--- src/rtl/uart_tx.sv ---
// UART transmitter: sends N data bits LSB first, with an optional even-parity bit.
// Bit timing is PSCALER*DIV sysclk cycles per bit; the line idles high.
module uart_tx #(
    parameter int N       = 8,
    parameter int PSCALER = 1,
    parameter int DIV     = 10
) (
    input  logic         sysclk,
    input  logic         reset_n,
    input  logic         parity_i,
    input  logic         tx_start_i,
    input  logic [N-1:0] tx_data_i,
    output logic         tx_o,
    output logic         tx_busy_o,
    output logic         tx_end_o
);

    localparam int PW = (PSCALER > 1) ? $clog2(PSCALER) : 1;
    localparam int BW = (DIV > 1) ? $clog2(DIV) : 1;
    localparam int IW = (N > 1) ? $clog2(N) : 1;

    localparam logic [PW-1:0] PS_LAST  = PW'(PSCALER - 1);
    localparam logic [BW-1:0] DIV_LAST = BW'(DIV - 1);
    localparam logic [IW-1:0] IDX_LAST = IW'(N - 1);

    typedef enum logic [2:0] {
        S_IDLE   = 3'd0,
        S_START  = 3'd1,
        S_BITS   = 3'd2,
        S_PARITY = 3'd3,
        S_STOP   = 3'd4
    } state_t;

    function automatic logic even_parity(input logic [N-1:0] d);
        return ^d;
    endfunction

    state_t        r_state;
    logic [PW-1:0] r_ps_cnt;
    logic [BW-1:0] r_bit_cnt;
    logic [IW-1:0] r_idx;
    logic [N-1:0]  r_shift;
    logic          r_par_en;
    logic          r_par;
    logic          r_tx;
    logic          r_busy;
    logic          r_end;

    logic          w_tick;
    logic          w_bit_end;
    logic [N-1:0]  w_shift_next;

    assign w_tick       = (r_ps_cnt == PS_LAST);
    assign w_bit_end    = w_tick && (r_bit_cnt == DIV_LAST);
    assign w_shift_next = r_shift >> 1;

    // Frame sequencer with baud counters; every output comes straight from a register.
    always_ff @(posedge sysclk or negedge reset_n) begin
        if (!reset_n) begin
            r_state   <= S_IDLE;
            r_ps_cnt  <= '0;
            r_bit_cnt <= '0;
            r_idx     <= '0;
            r_shift   <= '0;
            r_par_en  <= 1'b0;
            r_par     <= 1'b0;
            r_tx      <= 1'b1;
            r_busy    <= 1'b0;
            r_end     <= 1'b0;
        end else begin
            r_end <= 1'b0;
            if (r_state != S_IDLE) begin
                r_ps_cnt <= w_tick ? '0 : r_ps_cnt + PW'(1);
                if (w_tick) begin
                    r_bit_cnt <= (r_bit_cnt == DIV_LAST) ? '0 : r_bit_cnt + BW'(1);
                end
            end
            case (r_state)
                S_IDLE: begin
                    r_tx      <= 1'b1;
                    r_busy    <= 1'b0;
                    r_ps_cnt  <= '0;
                    r_bit_cnt <= '0;
                    if (tx_start_i) begin
                        r_state  <= S_START;
                        r_tx     <= 1'b0;
                        r_busy   <= 1'b1;
                        r_shift  <= tx_data_i;
                        r_par_en <= parity_i;
                        r_par    <= even_parity(tx_data_i);
                        r_idx    <= '0;
                    end
                end
                S_START: begin
                    if (w_bit_end) begin
                        r_state <= S_BITS;
                        r_tx    <= r_shift[0];
                        r_idx   <= '0;
                    end
                end
                S_BITS: begin
                    if (w_bit_end) begin
                        if (r_idx == IDX_LAST) begin
                            if (r_par_en) begin
                                r_state <= S_PARITY;
                                r_tx    <= r_par;
                            end else begin
                                r_state <= S_STOP;
                                r_tx    <= 1'b1;
                            end
                        end else begin
                            r_shift <= w_shift_next;
                            r_tx    <= w_shift_next[0];
                            r_idx   <= r_idx + IW'(1);
                        end
                    end
                end
                S_PARITY: begin
                    if (w_bit_end) begin
                        r_state <= S_STOP;
                        r_tx    <= 1'b1;
                    end
                end
                S_STOP: begin
                    if (w_bit_end) begin
                        r_state <= S_IDLE;
                        r_tx    <= 1'b1;
                        r_busy  <= 1'b0;
                        r_end   <= 1'b1;
                    end
                end
                default: begin
                    r_state   <= S_IDLE;
                    r_tx      <= 1'b1;
                    r_busy    <= 1'b0;
                    r_ps_cnt  <= '0;
                    r_bit_cnt <= '0;
                end
            endcase
        end
    end

    assign tx_o      = r_tx;
    assign tx_busy_o = r_busy;
    assign tx_end_o  = r_end;

endmodule

--- config.mk ---
export PLATFORM = ihp-sg13g2
export DESIGN_NAME = uart_tx
export DESIGN_NICKNAME = d
export VERILOG_FILES = /design/src/rtl/uart_tx.sv
export SDC_FILE = /design/constraint.sdc
export NUM_CORES = 1
export LEC_CHECK = 0
export BUFFER_PORTS_ARGS = -buffer_cell sg13g2_buf_4
export CAP_MARGIN = 20
export CELL_PAD_IN_SITES_DETAIL_PLACEMENT = 1
export CELL_PAD_IN_SITES_GLOBAL_PLACEMENT = 2
export CORE_UTILIZATION = 25
export CTS_CLUSTER_DIAMETER = 150
export CTS_CLUSTER_SIZE = 8
export DETAILED_ROUTE_END_ITERATION = 8
export PLACE_DENSITY = 0.63
export SETUP_SLACK_MARGIN = 0.2
export SKIP_LAST_GASP = 1
export SLEW_MARGIN = 40
export SYNTH_ARGS = -nofsm -noshare
export SYNTH_HDL_FRONTEND = slang
export SYNTH_SLANG_ARGS = --single-unit
--- constraint.sdc ---
create_clock -name sysclk -period 3.25 [get_ports sysclk]
set_clock_uncertainty 0.05 [all_clocks]
set_input_delay 0.65 -clock sysclk [delete_from_list [all_inputs] [get_ports sysclk]]
set_output_delay 0.65 -clock sysclk [all_outputs]
set_load 0.005 [all_outputs]
# Word level (Yosys, flattened, before mapping)
# Index checks and enable logic that the tools add are counted.
# Widths: inputs -> output; s select.
[op_classes]
add_sub_neg = 3
eq_ne = 16
n_mux = 35
bitwise = 2
n_reduce_logical = 16
[op_table]
columns = ["operator", "n"]
rows = [
  ["$mux 3", 10],
  ["$mux 8", 3],
  ["$mux 4", 4],
  ["$ne 2x2->1 const B", 8],
  ["$pmux 8 s2", 1],
  ["$pmux 3 s5", 1],
  ["$mux 1", 13],
  ["$pmux 3 s3", 1],
  ["$reduce_xor 8->1", 1],
  ["$eq 3x2->1 const B", 2],
  ["$eq 3x3->1 const B", 2],
  ["$reduce_and 2->1", 3],
  ["$reduce_and 6->1", 1],
  ["$reduce_bool 3->1", 2],
  ["$reduce_and 5->1", 1],
  ["$add 4x1->4 const B", 1],
  ["$eq 4x4->1 const B", 1],
  ["$ne 2x1->1 const B", 2],
  ["$pmux 1 s4", 1],
  ["$reduce_and 4->1", 1],
  ["$reduce_or 4->1", 1],
  ["$add 3x1->3 const B", 1],
  ["$eq 3x1->1 const B", 1],
  ["$logic_not 3->1", 1],
  ["other kinds (8)", 9],
]
[totals]
reg_bits = 24
inputBits = 12
word_cells = 82

# Depth between registers and ports, before layout
# Gate-level depths: netlist of the first run.
[depth]
word_depth = 5
ltp_mapped = 5
depth_no_buf = 4

# Worst setup path before layout of the first run
# OpenSTA, ideal clock, no wires.
[synth_timing]
path_type = "in2reg"
from = "input tx_start_i"
to = "register r_idx[0]"
setup_time_ps = 119
arrival_time_ps = 1102
path_slack_ps = 1979
stages = 4
path_buffers = 0
cell_sequence = "inv_1 > nor3_1 > a221oi_1 > a21o_1"
[synth_between]
elab_chain_len = 2
[synth_lines]
columns = ["element", "line_no", "source"]
rows = [
  ["start, declared", "11", "input logic tx_start_i,"],
  ["$ne 2x2->1 (no source line)", "n/a", ""],
  ["$reduce_and 5->1 (no source line)", "n/a", ""],
  ["end signal, assigned", "114", "r_idx <= r_idx + IW'(1);"],
  ["end, declared", "41", "logic [IW-1:0] r_idx;"],
]
# No other way between the ends.
# A chain may end at the register's enable or synchronous reset.

# Worst setup path in the final report of the first run
[layout_timing]
from = "register r_state[1]"
to = "register r_shift[6]"
[layout_between]
elab_chain_len = 3
word_cells_on_any_way = 8
cone_classes = "eq/ne (4); mux (1); reduce/logical (3)"
[layout_lines]
columns = ["element", "line_no", "source"]
rows = [
  ["start, declared", "38", "state_t r_state;"],
  ["start signal, assigned", "60", "r_state <= S_IDLE;"],
  ["start signal, assigned", "85", "r_state <= S_START;"],
  ["start signal, assigned", "96", "r_state <= S_BITS;"],
  ["$eq 3x2->1 / $logic_not 3->1 (equally long branches)", "78", "case (r_state)"],
  ["$ne 2x2->1 (no source line) / $reduce_bool 2->1 (equally long branches)", "n/a", ""],
  ["$reduce_and 4->1 (no source line)", "n/a", ""],
  ["end signal, assigned", "88", "r_shift <= tx_data_i;"],
  ["end signal, assigned", "112", "r_shift <= w_shift_next;"],
  ["end, declared", "42", "logic [N-1:0] r_shift;"],
]
# Several ways; a longest one is shown, not always the timed one.

==> results of run 1 <==
[stage by stage]
step | std cells | total power, mW | hold slack, ps
floorplan | 118 | 0.399 | 222
global placement | 136 | 0.416 | 241
detailed placement | 136 | 0.416 | 249
CTS | 142 | 0.534 | 262
global route | 142 | 0.549 | 282
finish | 142 | 0.529 | 259
[cells by family (layout without fill, tap and decap cells)]
kind of cell	after synthesis	in the layout
DFF	23	23
AOI/OAI and AO/OA	17	17
xor gates and xnor gates	10	10
muxes	19	19
and+or+nand+nor	39	39
buffers and inverters	10	34
[state kept, by name, summed over array words and instances (netlist names)]
signal	cells
r_par_en	1
tx_o	1
tx_busy_o	1
r_shift	8
r_state	3
r_bit_cnt	4
tx_end_o	1
r_idx	3
r_par	1
[where the power goes]
group	internal [mW]	total (mW)	switching (mW)
clock network	0.0576	0.117	0.0590
registers	0.378	0.381	0.00253
logic	0.0184	0.0308	0.0124
total	0.454	0.529	0.0739
[cells in the mapped netlist (all sizes together), types with 2 or more instances]
master,count,area (sq um)
a21o,4,50.8
a21oi,6,59.9
a221oi,4,58.1
and3,3,38.1
buf,3,47.2
dfrbpq,23,1130
inv,7,43.5
mux2,19,356
nand2,5,36.3
nand2b,6,65.3
nand3,2,18.1
nor2,5,43.5
nor2b,4,36.3
nor3,4,36.3
nor4,2,21.8
o21ai,3,27.2
or2,5,49.0
xnor2,8,116
xor2,2,29.0
[area by class of cell]
type | count | area [sq um]
clock buffers | 5 | 72.6
clock inverters | 1 | 5.44
fillers | 611 | 6090
inverters | 7 | 43.5
multi-input cells | 85 | 1080
flip-flops and latches | 23 | 1130
repair buffers | 21 | 254
[worst reg2reg max path: stages, from the launching register on]
cell	delay [ps]
dfrbpq_1	260
buf_1	180
inv_4	60
or4_1	220
a21oi_2	230
mux2_1	220
[worst max path at each step]
stage / end / slack, ps / depth (start not counted)
final: r_shift[6] / 1920 / 5
after global routing: r_shift[6] / 1830 / 5
after CTS: r_shift[7] / 1920 / 5
after detailed placement: r_idx[0] / 1760 / 5
after global placement: r_idx[1] / 1800 / 5
after floorplan: r_idx[0] / 1980 / 4
[routing by layer]
layer   vias up  wire length (microns)
Metal1      478                      -
Metal2      414                   2330
Metal3        6                   1630
Metal4        0                     30
Metal5        -                      0
==> impl_metrics.ini, run 1 <==
[critical_path]
arrival_ps = 1350
path_max_fanout = 8
reg2reg_slack_ps = 1920
max_stage_delay_ps = 260
crit_start = r_state[1]
reg2reg_depth = 5
critical_path_required_ps = 3270
crit_buf_inv = 2
cp_top_family = flip-flops
r2r-end = r_shift[6]
crit_type = flip-flop to flip-flop
cp-end-kind = flip-flop
path_cells = buf_1 > inv_4 > or4_1 > a21oi_2 > mux2_1
critPathLaunchType = flip-flop
worst_path_max_delay_cell = dfrbpq_1
regToRegStartpoint = r_state[1]

[pwr]
p_leak_nw = 383
ir_worst_vdd_mv = 1.65
p_per_area_mw_per_mm2 = 205

[clock_network]
cts_inserted_buffers = 5
cts-root-buf = buf_4
cts-htree-levels = 2
cts_resized = 0
hold_buffers = 0
cts_tree = done
cts_buffer_depth = 2
clkSinkCount = 23
path_clk_slew_ps = 50
postCtsSetupRepairBufs = 0
clk_latency_ps = 190

[sta]
rsz0062_at_grt = no
fanout_violations = 0
timing.final.crit_share = 0.409
fin_ws_ps = 1920
setup_viol = 0
slew_viol_final = 0
hold_viol_final = 0
maxSlewHeadroom = 0.874
tightest_slew_ps = 315
fin_crit_ps = 1330
tns_ps = 0
clock.fmax_ghz = 0.753

[drt]
drt-total-wl_microns = 3990
vias = 898
drtIter0Drc = 22
remaining_drc_errors = 0
dr.pass1.iters = 4
routedWlPerCell_microns = 28.1
via_per_inst = 6.32
drtAntennaViolNets = 0

[place]
dp_hpwl_microns = 3170
port_buffers = 14
postPlaceCellArea_sq_mm = 0.00250
pre_cts_ws_ps = 1760
gp_congestion = 0.438

[die]
ioPinCount = 15
core-area_sq_mm = 0.00867
design.die.area_sq_mm = 0.0171
die_x_microns = 131
fp-row-count = 24
die_height_microns = 131
start_util = 0.265
taps = 0

[status]
status = complete, no violations

[worst_hold_path]
min_from = r_bit_cnt[0]
holdPathStages = 1
min_to = r_bit_cnt[0]
hold_path_class = flip-flop to flip-flop

[finish]
fin_nets = 155
final_cell_mix = dfrbpq_1, buf_4, mux2_1, xnor2_1
areaGrowthSynthToFinish_pct = 12.4
fin_util = 0.298
layout_commonest_cell = dfrbpq_1
design_area_sq_mm = 0.00258
drive_gt1_frac = 0.239
antenna_cells = 0

[grt]
grt_max_degree = 9
first_global_vias = 1003
gr-max-usage-layer = Metal2
grt_pass1_wl_microns = 6610
gr-usage-metal3 = 0.0493
use_metal4 = 0
use_metal2 = 0.0964
grt_usage = 0.0349
antenna_found_initial = 0
grt_overflow_total = 0

[synth]
synthFlopType = dfrbpq_1
yosysSeqAreaShare = 0.491
yosys_warnings = 1
synth_seq_cells = 23
yosys-mux-area-fraction = 0.155
synth_area_sq_mm = 0.00229
syn_inst = 118
synth-simple-area-share = 0.165
synth-compound-area-share = 0.0854
syn_avg_cell_area_sq_um = 19.4
synth_nets = 130
synth_xor_area_frac = 0.0633
synth_comb_area_leader = simple AND/OR/NAND/NOR gates
synth_cell_types = 31

[flow_run]
drv_cap = 0
(Power assumes the default switching activity.)
==> inputs of run 2 (changes only) <==
--- a/config.mk
+++ b/config.mk
@@ -5,6 +5,7 @@
 export SDC_FILE = /design/constraint.sdc
 export NUM_CORES = 1
 export LEC_CHECK = 0
+export ABC_AREA = 1
 export BUFFER_PORTS_ARGS = -buffer_cell sg13g2_buf_4
 export CAP_MARGIN = 20
 export CELL_PAD_IN_SITES_DETAIL_PLACEMENT = 1
@@ -13,7 +14,7 @@
 export CTS_CLUSTER_DIAMETER = 150
 export CTS_CLUSTER_SIZE = 8
 export DETAILED_ROUTE_END_ITERATION = 8
-export PLACE_DENSITY = 0.63
+export PLACE_DENSITY = 0.67
 export SETUP_SLACK_MARGIN = 0.2
 export SKIP_LAST_GASP = 1
 export SLEW_MARGIN = 40
==> constraint.sdc (replaced) <==
create_clock -name sysclk -period 1.3 [get_ports sysclk]
set_clock_uncertainty 0.05 [all_clocks]
set_input_delay 0.26 -clock sysclk [delete_from_list [all_inputs] [get_ports sysclk]]
set_output_delay 0.26 -clock sysclk [all_outputs]
set_load 0.005 [all_outputs]
==> run 2 against run 1 <==
  * Clock power increased to 2.6 times the previous value
  * Synthesized area increased by 7.3%
  * Non-clock buffer count increased by 23
  * Sequential cell count unchanged
  * Critical path depth increased by 4
  * Die area increased by 5.3%
  * Sequential share of layout area decreased by 6.1 points
  * Design area increased by 17%
  * First-iteration DRC count increased by 68%
  * Critical endpoint is now r_state[2]
  * Largest cell class is now multi-input gates
==> impl_metrics.ini, run 2 <==
[status]
status = complete, no violations

[sta]
maxSlewHeadroom = 0.904
slew_viol_final = 0
rsz0062_at_grt = yes
clock.fmax_ghz = 0.947
fanout_violations = 0
fin_crit_ps = 1060
hold_viol_final = 0
tns_ps = 0
tightest_slew_ps = 240
timing.final.crit_share = 0.812
setup_viol = 0

[worst_hold_path]
min_from = parity_i
min_to = r_par_en
hold_path_class = input port to flip-flop
holdPathStages = 3

[critical_path]
r2r-end = r_state[2]
crit_buf_inv = 3
max_stage_delay_ps = 200
arrival_ps = 1070
critical_path_required_ps = 1310
crit_type = flip-flop to flip-flop
critPathLaunchType = flip-flop
worst_path_max_delay_cell = dfrbpq_2
path_max_fanout = 6
path_cells = buf_1 > inv_2 > nor3_2 > nor2_2 > nor2b_2 > inv_4 > nand2_2 > nand2_2 > o21ai_1
regToRegStartpoint = r_state[2]
reg2reg_slack_ps = 240
cp_top_family = simple AND/OR/NAND/NOR gates
reg2reg_depth = 9
cp-end-kind = flip-flop
cp_common_cell = nand2_2

[finish]
layout_commonest_cell = nand2_1
multiInputGateArea_sq_mm = 0.00118
drive_gt1_frac = 0.265
areaGrowthSynthToFinish_pct = 22.4
final_cell_mix = nand2_1, buf_1, buf_4, inv_1, dfrbpq_1
seqCellArea_sq_mm = 0.00113
fin_util = 0.322
antenna_cells = 0
max_flop_register = r_shift
fin_nets = 236
top_regs = r_shift (8), r_bit_cnt (4)
largest_reg_flops = 8
nFillCells = 710
design_area_sq_mm = 0.00301

[clock_network]
path_clk_slew_ps = 50
cts-root-buf = buf_4
cts_buffer_depth = 2
cts-htree-levels = 2
hold_buffers = 0
clk_latency_ps = 190
clkSinkCount = 23
cts_tree = done
cts_inserted_buffers = 5

[pwr]
p_per_area_mw_per_mm2 = 997
intPower_mw = 2.06
p_switching_uw = 939
p_clk_frac = 0.100
power_frac_seq = 0.490
power_frac_comb = 0.410
ir_worst_vdd_mv = 6.86
p_leak_nw = 388
swShare = 0.313

[place]
port_buffers = 14
dp_hpwl_microns = 3450
postPlaceCellArea_sq_mm = 0.00267
gp_congestion = 0.459

[synth]
synth_most_common_cell = nand2_1
netlist_top_cells_count = nand2_1, dfrbpq_1, inv_1
synthFlopType = dfrbpq_1
synth_area_sq_mm = 0.00246
yosys_warnings = 1
synth_cell_types = 22
synth_seq_cells = 23
synth_nets = 189
synthTopCellsByArea = dfrbpq_1, nand2_1, o21ai_1, nand3_1, inv_1
yosysSeqAreaShare = 0.458
syn_avg_cell_area_sq_um = 13.9
synth_area_leader_cell = dfrbpq_1
syn_inst = 177
synth_top_area_share = 0.458

[die]
start_util = 0.263
core-area_sq_mm = 0.00934
die_x_microns = 134
die_height_microns = 134
design.die.area_sq_mm = 0.0180
ioPinCount = 15
taps = 0
fp-row-count = 25

[grt]
antenna_found_initial = 0
gr-usage-metal3 = 0.0673
gr-max-usage-layer = Metal2
use_metal4 = 0
grt_max_degree = 9
grt_usage = 0.0377
first_global_vias = 1312
grt_overflow_total = 0
use_metal2 = 0.0853
grt_pass1_wl_microns = 7520

[drt]
remaining_drc_errors = 0
metal4_length_microns = 22
metal2_length_microns = 2480
drt-total-wl_microns = 4620
drtIter0Drc = 37
routedWlPerCell_microns = 20.7
dr.pass1.iters = 4
drtAntennaViolNets = 0
via_per_inst = 5.36
vias = 1195
wl_metal3_microns = 2110

[flow_run]
drv_cap = 0
==> run 2: metal layers <==
layer / up-vias / part of all wire
Metal3: 6 / 0.46
Metal2: 523 / 0.54
Metal5: - / 0
Metal4: 0 / 0.0048
Metal1: 666 / -
==> run 2: worst max path at each step <==
stage | depth (start not counted) | to | startpoint | slack [ps]
2_1_floorplan | 9 | r_shift[0] | r_state[0] | 330
3_3_place_gp | 9 | r_state[2] | r_state[0] | 150
3_5_place_dp | 7 | r_shift[1] | r_state[2] | 120
4_1_cts | 8 | r_state[2] | r_state[0] | 200
5_1_grt | 7 | r_shift[1] | r_state[2] | 160
6_report | 9 | r_state[2] | r_state[2] | 240
==> run 2: final cells by class <==
| type | instances | share of cell area |
|---|---|---|
| repair buffers | 44 | 0.161 |
| multi-input cells | 128 | 0.392 |
| flip-flops and latches | 23 | 0.377 |
| clock buffers | 5 | 0.0241 |
| clock inverters | 1 | 0.00181 |
| inverters | 22 | 0.0446 |
==> run 2: cell families (layout without fill, tap and decap cells) <==
group | Yosys count | in the layout | share of synthesized area
AO/OA/AOI/OAI | 20 | 20 | 0.0760
flip-flops | 23 | 23 | 0.458
AND/OR/NAND/NOR | 98 | 98 | 0.327
buffers and inverters | 26 | 72 | 0.0804
XOR/XNOR | 10 | 10 | 0.0590
==> run 2: power by group through the flow <==
stage / combinational, mW / clock [mW] / sequential, mW
after CTS: 1.03 / 0.317 / 1.47
final: 1.23 / 0.300 / 1.47
after global placement: 0.938 / 0 / 1.48
after floorplan: 0.734 / 0 / 1.45
after global routing: 1.39 / 0.347 / 1.50
after detailed placement: 0.949 / 0 / 1.48
==> run 2: through the flow <==
stage                     hold WS [ps]  worst slack [ps]  std cells  power (mW)
after floorplan                    208               333        177        2.18
after global placement             226               145        197        2.42
after detailed placement           231               122        197        2.43
after CTS                          172               200        210        2.82
after global routing               173               162        223        3.24
final                              182               244        223        3.00
==> run 2: tightest hold or removal path, stage by stage <==
cell and delay [ps]:
buf_4 60, nand2_1 40, o21ai_1 40
==> run 2: repair_timing <==
item | in CTS | in global routing
setup endpoints to repair | 12 | 15
setup buffers | 7 | 13
pin swaps | 4 | 9
gates resized for setup | 7 | 20
